## src/rtl/serial_add_sub_if.sv

```systemverilog
// Start/busy/done handshake and operand/result bundle for the digit-serial adder/subtractor.
interface serial_add_sub_if #(
  parameter int WIDTH = 8
);
  logic             start;
  logic             sub;
  logic [WIDTH-1:0] a;
  logic [WIDTH-1:0] b;
  logic             carryIn;
  logic             busy;
  logic             done;
  logic [WIDTH-1:0] sum;
  logic             carry;
  logic             overflow;

  modport master (
    output start, sub, a, b, carryIn,
    input  busy, done, sum, carry, overflow
  );

  modport slave (
    input  start, sub, a, b, carryIn,
    output busy, done, sum, carry, overflow
  );
endinterface

```

## src/rtl/serial_add_sub.sv

```systemverilog
// Digit-serial adder/subtractor: DIGIT bits per clock, LSB first, carry held in a register
// between slices; result, carry and signed overflow are published on the done pulse.
module serial_add_sub #(
  parameter int WIDTH = 8,
  parameter int DIGIT = 1
) (
  input logic             clk,
  input logic             reset,
  serial_add_sub_if.slave bus
);

  localparam int STEPS = WIDTH / DIGIT;
  localparam int CNT_W = (STEPS > 1) ? $clog2(STEPS) : 1;

  if (WIDTH < 1 || DIGIT < 1 || (WIDTH % DIGIT) != 0) begin : g_bad_params
    $error("serial_add_sub: WIDTH must be a positive multiple of DIGIT");
  end

  typedef enum logic {IDLE, RUN} state_t;

  state_t           state_q;
  logic [WIDTH-1:0] opa_q, opb_q, res_q, sum_q;
  logic [CNT_W-1:0] cnt_q;
  logic             c_q, busy_q, done_q, carry_q, ovf_q;

  logic [DIGIT:0]   slice_d;
  logic [WIDTH-1:0] res_d, opa_d, opb_d;
  logic             msb_cin_d;
  logic             last_d;

  always_comb begin
    slice_d   = {1'b0, opa_q[DIGIT-1:0]} + {1'b0, opb_q[DIGIT-1:0]} + {{DIGIT{1'b0}}, c_q};
    // Carry into the slice MSB falls out of its sum bit and the two operand bits.
    msb_cin_d = slice_d[DIGIT-1] ^ opa_q[DIGIT-1] ^ opb_q[DIGIT-1];
    res_d     = (res_q >> DIGIT) | (WIDTH'(slice_d[DIGIT-1:0]) << (WIDTH - DIGIT));
    opa_d     = opa_q >> DIGIT;
    opb_d     = opb_q >> DIGIT;
    last_d    = (cnt_q == CNT_W'(STEPS - 1));
  end

  always_ff @(posedge clk) begin
    if (reset) begin
      state_q <= IDLE;
      opa_q   <= '0;
      opb_q   <= '0;
      res_q   <= '0;
      sum_q   <= '0;
      cnt_q   <= '0;
      c_q     <= 1'b0;
      busy_q  <= 1'b0;
      done_q  <= 1'b0;
      carry_q <= 1'b0;
      ovf_q   <= 1'b0;
    end else begin
      case (state_q)
        IDLE: begin
          done_q <= 1'b0;
          if (bus.start) begin
            // Subtraction runs as a + ~b + ~borrowIn, so carry-out means "no borrow".
            opa_q   <= bus.a;
            opb_q   <= bus.sub ? ~bus.b : bus.b;
            c_q     <= bus.sub ^ bus.carryIn;
            res_q   <= '0;
            cnt_q   <= '0;
            busy_q  <= 1'b1;
            state_q <= RUN;
          end
        end
        RUN: begin
          opa_q <= opa_d;
          opb_q <= opb_d;
          res_q <= res_d;
          c_q   <= slice_d[DIGIT];
          cnt_q <= cnt_q + 1'b1;
          if (last_d) begin
            sum_q   <= res_d;
            carry_q <= slice_d[DIGIT];
            ovf_q   <= msb_cin_d ^ slice_d[DIGIT];
            done_q  <= 1'b1;
            busy_q  <= 1'b0;
            state_q <= IDLE;
          end
        end
        default: state_q <= IDLE;
      endcase
    end
  end

  assign bus.busy     = busy_q;
  assign bus.done     = done_q;
  assign bus.sum      = sum_q;
  assign bus.carry    = carry_q;
  assign bus.overflow = ovf_q;

endmodule

```

## src/flat_wrapper.sv

```systemverilog
// flat-port wrapper written by rule: the top's interface ports become plain ports
module serial_add_sub_flat 
#(
  parameter int WIDTH = 8,
  parameter int DIGIT = 1
)
  (clk, reset, bus_start, bus_sub, bus_a, bus_b, bus_carryIn, bus_busy, bus_done, bus_sum, bus_carry, bus_overflow);
  serial_add_sub_if #(.WIDTH(WIDTH)) bus_i ();
  input logic clk;
  input logic reset;
  input wire logic [$bits(bus_i.start)-1:0] bus_start;
  input wire logic [$bits(bus_i.sub)-1:0] bus_sub;
  input wire logic [$bits(bus_i.a)-1:0] bus_a;
  input wire logic [$bits(bus_i.b)-1:0] bus_b;
  input wire logic [$bits(bus_i.carryIn)-1:0] bus_carryIn;
  output wire logic [$bits(bus_i.busy)-1:0] bus_busy;
  output wire logic [$bits(bus_i.done)-1:0] bus_done;
  output wire logic [$bits(bus_i.sum)-1:0] bus_sum;
  output wire logic [$bits(bus_i.carry)-1:0] bus_carry;
  output wire logic [$bits(bus_i.overflow)-1:0] bus_overflow;
  assign bus_i.start = bus_start;
  assign bus_i.sub = bus_sub;
  assign bus_i.a = bus_a;
  assign bus_i.b = bus_b;
  assign bus_i.carryIn = bus_carryIn;
  assign bus_busy = bus_i.busy;
  assign bus_done = bus_i.done;
  assign bus_sum = bus_i.sum;
  assign bus_carry = bus_i.carry;
  assign bus_overflow = bus_i.overflow;
  serial_add_sub #(.WIDTH(WIDTH), .DIGIT(DIGIT)) u_core (.clk(clk), .reset(reset), .bus(bus_i));
endmodule
```

## config.mk

```make
export PLATFORM = ihp-sg13g2
export DESIGN_NAME = serial_add_sub_flat
export DESIGN_NICKNAME = d
export VERILOG_FILES = /design/src/rtl/serial_add_sub_if.sv /design/src/rtl/serial_add_sub.sv /design/src/flat_wrapper.sv
export SDC_FILE = /design/constraint.sdc
export NUM_CORES = 1
export LEC_CHECK = 0
export BUFFER_PORTS_ARGS = -buffer_cell sg13g2_buf_4
export CORE_ASPECT_RATIO = 0.6
export CORE_MARGIN = 24
export CORE_UTILIZATION = 50
export CTS_CLUSTER_SIZE = 8
export DETAILED_ROUTE_END_ITERATION = 7
export PLACE_DENSITY = 0.76
export SYNTH_ARGS = -nofsm -noshare
export SYNTH_HDL_FRONTEND = slang
export SYNTH_SLANG_ARGS = --single-unit
export TNS_END_PERCENT = 20
```

## constraint.sdc

```tcl
create_clock -name clk -period 0.8 [get_ports clk]
set_input_delay 0.04 -clock clk [delete_from_list [all_inputs] [get_ports clk]]
set_output_delay 0.04 -clock clk [all_outputs]
set_load 0.02 [all_outputs]
```

==> results.py, run 1 <==
metrics = {
    "sta": {
        "drv_fanout": 0,
        "fmax_mhz": 1220,
        "period_needed_ps": 822,
        "fin_ws_ps": -22.1,
        "rsz0062_at_grt": "yes",
        "tns_ps": -34.8,
        "maxSlewViolCount": 0,
        "slew_headroom_pct": 93.0,
        "timing_hold_violations_final": 0,
        "finClkSkew_ps": 4.07,
        "finalCritPeriodShare_pct": 103,
        "worst_slew_pin_slew_ps": 177,
        "finalSetupViolations": 3,
    },
    "final_layout": {
        "diodes": 0,
        "final_area_mm2": 0.00474,
        "ff_latch_area_mm2": 0.00197,
        "final_nets": 341,
        "drive_above_1_share_pct": 21.4,
        "final_cell_count_no_fill": 318,
        "multiInputGateArea_mm2": 0.00142,
        "synthToLayoutAreaGrowth_pct": 30.5,
        "utilization_pct": 71.3,
        "final_cell_mix": "41 x buf_4, 40 x tiehi, 39 x nand2_1",
        "fillers": 325,
        "final_common_cell": "buf_4",
    },
    "die": {
        "die_width_um": 158,
        "dieHeight_um": 114,
        "rows": 16,
        "pin_count": 33,
        "die-area_mm2": 0.0180,
        "start_util_pct": 54.6,
        "fp.coreArea_mm2": 0.00665,
        "nWellTaps": 0,
    },
    "worst_setup_path": {
        "r2r_slack_ps": -20,
        "r2r_start": "u_core.state_q",
        "crit_arrival_ps": 920,
        "crit_path_end_kind": "flip-flop",
        "rr_worst_depth": 5,
        "r2r-end": "u_core.bus.carry",
        "crit_type": "flip-flop to flip-flop",
        "cp-start-kind": "flip-flop",
        "path_max_fanout": 3,
        "worstPathRequired_ps": 900,
    },
    "synth": {
        "synth_area_per_cell_um2": 16.8,
        "synth_cell_types": 28,
        "synth_cells": 216,
        "synth.cell_area_mm2": 0.00363,
        "yosysSeqAreaShare_pct": 54.0,
        "ys_warn_count": 1,
        "ys_seq_elements": 40,
    },
    "route": {
        "vias": 1632,
        "wire_per_inst_um": 20.5,
        "antenna_left": 0,
        "drc": 0,
        "post_drt_via_cell_ratio": 5.13,
        "first_iter_violations": 52,
        "finalWirelength_um": 6510,
        "drtPass1Iterations": 4,
    },
    "power": {
        "p_clk_share_pct": 20.6,
        "leakage_nw": 144,
        "pwr-share-seq_pct": 69.9,
        "finalPower_mw": 4.04,
        "switching_share_pct": 15.9,
        "power_density_mw_per_mm2": 853,
        "pwr-share-comb_pct": 9.5,
        "p_sw_mw": 0.644,
        "irDropWorstVdd_mv": 15.6,
        "p_int_mw": 3.40,
    },
    "placed_design": {
        "placed_area_mm2": 0.00449,
        "gp_congestion": 0.457,
        "portBuffers": 32,
        "dp.cells": 304,
        "dpl.hpwl_um": 5230,
    },
    "global_route": {
        "grt_max_degree": 9,
        "grt_pass1_wl_um": 10500,
        "grt_antenna_before_repair": 0,
        "grt_pass1_vias": 1731,
        "grt_usage_pct": 5.36,
        "grt-ovfl-total": 0,
    },
    "clock_network": {
        "htree_levels": 3,
        "clockRootBuffer": "buf_4",
        "numCtsBuffers": 9,
        "clk_latency_ps": 230,
        "cts_buffer_depth": 2,
        "tritoncts": "built",
        "clk_pin_slew_ps": 40,
        "cts.sinks": 40,
    },
    "run_status": {
        "outcome": "finished, violations left",
        "violations": "setup timing",
    },
    "worst_hold_path": {
        "min_path_cells": 4,
        "hp-start": "bus_a[7]",
        "holdPathEnd": "u_core.opa_q[7]",
        "hold_class": "input pin to flip-flop",
    },
    "flow_run": {
        "drv_cap": 0,
    },
}
[how the worst max path moves through the flow]
stage	startpoint	to	slack [ps]	depth (start not counted)
final	u_core.state_q	u_core.bus.carry	-20	5
after global routing	u_core.state_q	u_core.bus.carry	-60	5
after CTS	u_core.state_q	u_core.bus.sum[1]	-30	5
after detailed placement	u_core.state_q	u_core.opb_q[5]	-30	5
after global placement	u_core.state_q	u_core.opb_q[6]	-10	5
after floorplan	u_core.cnt_q[0]	u_core.bus.overflow	40	5
[timing repair]
item                                    in CTS  in global routing
gates resized for setup                      3                 10
hold buffers                                 1                  0
setup buffers                                0                  4
hold endpoints to repair                     4                  0
endpoints found under the setup margin      17                 29
pin swaps                                    7                 11
[synthesized netlist by cell type]
master	n	area share (%)
and4_1	2	0.80
inv_1	14	2.1
a22oi_1	12	3.6
buf_1	6	1.2
buf_4	2	0.80
nor2_2	1	0.30
buf_2	6	1.5
mux2_1	7	3.5
nand3_1	10	2.5
nand2_1	41	8.2
nor2b_1	1	0.25
inv_4	1	0.30
nor2_1	8	1.6
nor2b_2	1	0.35
a21o_1	3	1.0
o21ai_1	5	1.2
dfrbpq_1	40	54
nor3_1	2	0.50
buf_8	2	1.3
inv_2	1	0.20
a21oi_1	32	8.0
tiehi	1	0.20
nand3b_1	1	0.35
nand2b_1	2	0.50
nand4_1	1	0.30
xnor2_1	12	4.8
and2_1	1	0.25
xor2_1	1	0.40
[kinds of logic after synthesis]
family,after synthesis,share of synthesized area [%]
multiplexers,7,3.50
flip-flops,40,54.0
buffers and inverters,32,7.39
other,1,0.200
XOR/XNOR,13,5.20
AO/OA/AOI/OAI,52,13.9
AND/OR/NAND/NOR,71,15.9
[layer usage]
| metal | up-vias | wire length, µm | GRT usage, % |
|---|---|---|---|
| Metal5 | - | 4 | 0 |
| Metal4 | 2 | 39 | 0 |
| Metal3 | 20 | 3210 | 9.90 |
| Metal2 | 694 | 3250 | 11.7 |
| Metal1 | 916 | - | - |
[power groups by stage]
stage	logic, mW	registers (mW)	clock network (mW)
final	0.386	2.82	0.831
after global routing	0.432	2.83	0.932
after CTS	0.373	2.82	0.856
after detailed placement	0.366	2.85	0
after global placement	0.359	2.85	0
after floorplan	0.227	2.85	0
[registers in the layout, indices dropped and copies added, names as in the netlist]
signal,cells
u_core.bus.sum,8
u_core.opa_q,8
u_core.opb_q,8
u_core.res_q,7
u_core.cnt_q,3
u_core.bus.busy,1
u_core.bus.carry,1
u_core.bus.done,1
u_core.bus.overflow,1
u_core.c_q,1
u_core.state_q,1
[worst max-delay path, cell delays in order, from the launching register on]
cell	delay, ps
dfrbpq_2	190
nor2b_2	110
and4_1	180
buf_2	110
inv_2	30
o21ai_1	80
[per-stage QoR]
stage / hold slack (ps) / worst slack [ps]
floorplan: 202 / 37.5
finish: 48.8 / -22.1
CTS: 42.7 / -25.4
detailed placement: 206 / -34.8
global placement: 203 / -9.97
global route: 40.2 / -63.1
[cell type report]
cell class / count / area share (%)
Clock buffer: 9 / 2.76
Multi-Input combinational cell: 143 / 29.9
Inverter: 16 / 2.14
Tie cell: 40 / 6.13
Timing Repair Buffer: 70 / 17.6
Sequential cell: 40 / 41.5
(Power assumes the default switching activity.)
==> run 2: changes to the inputs <==
--- a/config.mk
+++ b/config.mk
@@ -11,7 +11,7 @@
 export CORE_UTILIZATION = 50
 export CTS_CLUSTER_SIZE = 8
 export DETAILED_ROUTE_END_ITERATION = 7
-export PLACE_DENSITY = 0.76
+export PLACE_DENSITY_LB_ADDON = 0.05
 export SYNTH_ARGS = -nofsm -noshare
 export SYNTH_HDL_FRONTEND = slang
 export SYNTH_SLANG_ARGS = --single-unit
==> constraint.sdc (replaced) <==
create_clock -name clk -period 1 [get_ports clk]
set_input_delay 0.05 -clock clk [delete_from_list [all_inputs] [get_ports clk]]
set_output_delay 0.05 -clock clk [all_outputs]
set_load 0.02 [all_outputs]
==> run 2 against run 1 <==
Net effect:
- the flow now finishes without violations
- global-route usage rose by 0.21 points
- via count shrank 1.7%
- first-iteration DRC count increased by 3.8%
- routed wire length rose by 2.6%
- sequential power fell by 20%
- clock skew is 0.59 ps lower
- register-to-register slack improved by 140 ps
- clock power shrank 19%
- non-clock buffer count down 15
- critical endpoint unchanged
- largest cell class unchanged
==> results.py, run 2 (same netlist as run 1, synthesis figures left out) <==
metrics = {
    "worst_setup_path": {
        "cp-start-kind": "flip-flop",
        "crit_path_end_kind": "flip-flop",
        "path_max_fanout": 7,
        "worstPathRequired_ps": 1100,
        "crit_path_end": "u_core.bus.carry",
        "r2r_start": "u_core.state_q",
        "r2r-end": "u_core.bus.carry",
        "crit_arrival_ps": 980,
        "r2r_slack_ps": 120,
        "crit_start": "u_core.state_q",
        "crit_type": "flip-flop to flip-flop",
        "rr_worst_depth": 4,
    },
    "power": {
        "finalPower_mw": 3.21,
        "leakage_nw": 156,
        "power_density_mw_per_mm2": 710,
        "irDropWorstVdd_mv": 10.7,
    },
    "die": {
        "nWellTaps": 0,
        "pin_count": 33,
        "die_width_um": 158,
        "rows": 16,
        "die-area_mm2": 0.0180,
        "start_util_pct": 54.6,
        "fp.coreArea_mm2": 0.00665,
        "dieHeight_um": 114,
    },
    "clock_network": {
        "clk_pin_slew_ps": 40,
        "numCtsBuffers": 9,
        "htree_levels": 3,
        "clockRootBuffer": "buf_4",
        "tritoncts": "built",
        "cts_buffer_depth": 2,
        "clk_latency_ps": 230,
        "cts.sinks": 40,
        "post_cts_resize_count": 0,
    },
    "global_route": {
        "grt_pass1_vias": 1691,
        "grt_max_degree": 9,
        "grt-ovfl-total": 0,
        "grt_pass1_wl_um": 10800,
        "grt_usage_pct": 5.57,
        "grt_antenna_before_repair": 0,
    },
    "flow_run": {
        "drv_cap": 0,
    },
    "final_layout": {
        "final_cell_mix": "41 x nand2_1, 41 x buf_4, 40 x dfrbpq_1, 40 x tiehi, 32 x a21oi_1",
        "drive_above_1_share_pct": 15.5,
        "utilization_pct": 67.9,
        "diodes": 0,
        "synthToLayoutAreaGrowth_pct": 24.3,
        "multiInputGateArea_mm2": 0.00140,
        "fillers": 325,
        "ff_latch_area_mm2": 0.00196,
        "final_nets": 326,
    },
    "route": {
        "drtPass1Iterations": 4,
        "vias": 1604,
        "antenna_left": 0,
        "drc": 0,
        "post_drt_via_cell_ratio": 5.29,
        "first_iter_violations": 54,
        "finalWirelength_um": 6680,
        "wire_per_inst_um": 22.0,
    },
    "placed_design": {
        "dpl.hpwl_um": 5360,
        "gp_congestion": 0.462,
        "portBuffers": 32,
    },
    "sta": {
        "fmax_mhz": 1130,
        "finalCritPeriodShare_pct": 88.5,
        "rsz0062_at_grt": "no",
        "tns_ps": 0,
        "finalSetupViolations": 0,
        "finClkSkew_ps": 3.49,
        "drv_fanout": 0,
        "maxSlewViolCount": 0,
        "timing_hold_violations_final": 0,
        "worst_slew_pin_slew_ps": 223,
        "slew_headroom_pct": 91.1,
        "period_needed_ps": 885,
    },
    "run_status": {
        "outcome": "complete, no violations",
    },
    "worst_hold_path": {
        "hold_class": "input pin to flip-flop",
    },
}
run 2: cell types whose count changed in the layout (fill, tap and decap cells not counted), moves of 3 or more:
cell / delta
dfrbpq_2: -3
dfrbpq_1: +3
buf_2: -10
buf_8: -4
run 2: cell type report:
class / instances / share of cell area (%)
flip-flops and latches: 40 / 43.4
multi-input cells: 143 / 30.9
repair buffers: 55 / 14.3
tie cells: 40 / 6.43
clock buffers: 9 / 2.89
inverters: 16 / 2.09
run 2: power by group:
| part | total [mW] | internal [mW] | switching (mW) |
|---|---|---|---|
| Sequential | 2.26 | 2.23 | 0.0274 |
| Combinational | 0.276 | 0.130 | 0.146 |
| Clock | 0.672 | 0.329 | 0.342 |
run 2: worst max-delay path, stage by stage, from the launching register on:
cell      delay (ps)
dfrbpq_1         230
nor2b_2          140
and4_1           260
inv_2             50
o21ai_1           80
run 2: through the flow:
stage | instances | hold slack [ps] | setup slack, ps | area (µm²)
CTS | 303 | 33.1 | 119 | 4520
floorplan | 255 | 212 | 237 | 3920
global placement | 293 | 219 | 152 | 4370
finish | 303 | 35.4 | 115 | 4520
global route | 303 | 24.1 | 47.1 | 4520
detailed placement | 293 | 219 | 137 | 4370
run 2: layer usage:
layer | wire length, µm | track usage (%)
Metal5 | 0 | 0
Metal4 | 38 | 0
Metal3 | 3490 | 10.4
Metal2 | 3140 | 12.1
run 2: worst min-delay path by stage:
stage	start	endpoint	slack [ps]	cells after the start
global route	bus_start	u_core.bus.busy	20	3
finish	bus_start	u_core.bus.busy	40	3
floorplan	bus_a[7]	u_core.opa_q[7]	210	3
CTS	bus_start	u_core.bus.busy	30	3
detailed placement	reset	u_core.bus.sum[3]	220	2
global placement	reset	u_core.bus.sum[4]	220	2
run 2: repair_timing:
action | in CTS | in global routing
hold buffers | 1 | 0
setup buffers | 0 | 0
hold endpoints to repair | 4 | 0
==> run 3: changes to the inputs <==
--- a/config.mk
+++ b/config.mk
@@ -7,7 +7,7 @@
 export LEC_CHECK = 0
 export BUFFER_PORTS_ARGS = -buffer_cell sg13g2_buf_4
 export CORE_ASPECT_RATIO = 0.6
-export CORE_MARGIN = 24
+export CORE_MARGIN = 20
 export CORE_UTILIZATION = 50
 export CTS_CLUSTER_SIZE = 8
 export DETAILED_ROUTE_END_ITERATION = 7
==> constraint.sdc (replaced) <==
create_clock -name clk -period 1 [get_ports clk]
set_input_delay 0.1 -clock clk [delete_from_list [all_inputs] [get_ports clk]]
set_output_delay 0.1 -clock clk [all_outputs]
set_load 0.02 [all_outputs]
==> run 3 against run 2 <==
Net effect:
- global-route usage up 0.37 points
- maximum frequency shrank 1.0%
- sequential share of layout area grew 0.23 points
- register-to-register slack barely moved
- combinational power shrank 2%
- clock skew barely moved
- total power fell by 0.42%
- final cell count shrank 0.66%
- sequential cell count did not move
- sequential power about the same
- cell area decreased by 0.52%
- largest cell class unchanged
==> results.py, run 3 (same netlist as run 1, synthesis figures left out) <==
metrics = {
    "power": {
        "pwr-share-comb_pct": 8.5,
        "pwr-share-seq_pct": 70.7,
        "p_sw_mw": 0.505,
        "irDropWorstVdd_mv": 21.9,
        "power_density_mw_per_mm2": 711,
        "switching_share_pct": 15.8,
        "leakage_nw": 156,
        "p_clk_share_pct": 20.9,
        "p_int_mw": 2.69,
    },
    "route": {
        "drc": 0,
        "first_iter_violations": 48,
        "drtPass1Iterations": 4,
        "wire_per_inst_um": 20.6,
        "finalWirelength_um": 6190,
        "post_drt_via_cell_ratio": 5.21,
        "antenna_left": 0,
        "vias": 1568,
    },
    "die": {
        "die_width_um": 150,
        "start_util_pct": 54.9,
        "die-area_mm2": 0.0159,
        "rows": 16,
        "fp.coreArea_mm2": 0.00662,
        "dieHeight_um": 106,
        "nWellTaps": 0,
        "pin_count": 33,
    },
    "sta": {
        "period_needed_ps": 894,
        "finalSetupViolations": 0,
        "finClkSkew_ps": 3.57,
        "timing_hold_violations_final": 0,
        "finalCritPeriodShare_pct": 89.4,
        "worst_slew_pin_slew_ps": 224,
        "fmax_mhz": 1120,
        "rsz0062_at_grt": "no",
        "slew_headroom_pct": 91.1,
        "drv_fanout": 0,
        "tns_ps": 0,
        "maxSlewViolCount": 0,
    },
    "worst_setup_path": {
        "r2r_slack_ps": 110,
        "crit_start": "u_core.state_q",
        "crit_arrival_ps": 1000,
        "crit_type": "flip-flop to flip-flop",
        "worstPathRequired_ps": 1110,
        "path_max_fanout": 8,
        "r2r_start": "u_core.state_q",
        "crit_path_end_kind": "flip-flop",
        "cp-start-kind": "flip-flop",
        "r2r-end": "u_core.bus.sum[4]",
        "rr_worst_depth": 4,
    },
    "clock_network": {
        "post_cts_resize_count": 0,
        "cts_buffer_depth": 2,
        "numCtsBuffers": 9,
        "cts.sinks": 40,
        "tritoncts": "built",
        "clk_pin_slew_ps": 40,
        "cts_hold_buf": 0,
        "clockRootBuffer": "buf_4",
        "cts_setup_buffers": 0,
        "htree_levels": 3,
        "clk_latency_ps": 230,
    },
    "placed_design": {
        "dpl.hpwl_um": 4970,
        "portBuffers": 32,
        "placed_area_mm2": 0.00436,
        "gp_congestion": 0.485,
    },
    "final_layout": {
        "ff_latch_area_mm2": 0.00196,
        "fillers": 335,
        "multiInputGateArea_mm2": 0.00140,
        "final_nets": 324,
        "final_area_mm2": 0.00449,
        "synthToLayoutAreaGrowth_pct": 23.7,
        "final_cell_mix": "41 x nand2_1, 41 x buf_4, 40 x dfrbpq_1, 40 x tiehi, 32 x a21oi_1",
        "utilization_pct": 67.9,
        "drive_above_1_share_pct": 15.6,
        "diodes": 0,
    },
    "worst_hold_path": {
        "hold_class": "input pin to flip-flop",
        "holdPathEnd": "u_core.opa_q[0]",
        "min_path_cells": 2,
        "hp-start": "reset",
    },
    "global_route": {
        "grt_usage_pct": 5.95,
        "grt_antenna_before_repair": 0,
        "grt_pass1_wl_um": 10400,
        "grt_max_degree": 9,
        "grt-ovfl-total": 0,
        "grt_pass1_vias": 1746,
    },
    "flow_run": {
        "drv_cap": 0,
    },
    "run_status": {
        "outcome": "complete, no violations",
    },
}
## run 3: changes by cell type in the layout (fill, tap and decap cells not counted), sizes merged
cell | previous run | this run
dlygate4sd3 | 1 | 0
buf | 63 | 62
## run 3: how the worst max path moves through the flow
stage                          endpoint  slack, ps  depth (start not counted)
floorplan           u_core.bus.overflow        240                          5
global placement      u_core.bus.sum[2]        130                          4
detailed placement    u_core.bus.sum[2]        110                          4
CTS                   u_core.bus.sum[2]        110                          4
global route          u_core.bus.sum[4]         20                          4
finish                u_core.bus.sum[4]        110                          4
## run 3: critical path: stages, from the launching register on
cell	delay, ps
dfrbpq_1	210
buf_1	160
nand4_1	230
nand2_1	100
a21oi_1	70
## run 3: cell type report
cell class / count / share of cell area [%]
repair buffers: 53 / 13.8
flip-flops and latches: 40 / 43.6
inverters: 16 / 2.10
clock buffers: 9 / 2.91
multi-input cells: 143 / 31.1
tie cells: 40 / 6.46
## run 3: routing by layer
metal   vias to the layer above  track usage [%]  routed length [µm]
Metal4                        0                0                  50
Metal3                       12             10.8                3140
Metal2                      672             13.3                3000
Metal1                      884                -                   -
Metal5                        -                0                   0
## run 3: power by group through the flow
stage          clock (mW)  combinational [mW]  sequential [mW]
5_1_grt             0.745               0.305             2.26
3_5_place_dp            0               0.270             2.28
4_1_cts             0.686               0.271             2.26
3_3_place_gp            0               0.266             2.28
6_report            0.666               0.271             2.26
2_1_floorplan           0               0.181             2.28
## run 3: through the flow
stage          std cells  power, mW  setup WS (ps)  hold WS [ps]
3_3_place_gp         292       2.55            127           269
2_1_floorplan        255       2.46            237           262
5_1_grt              301       3.31           20.3          25.7
3_5_place_dp         292       2.55            114           267
4_1_cts              301       3.21            108          26.5
6_report             301       3.19            106          35.0
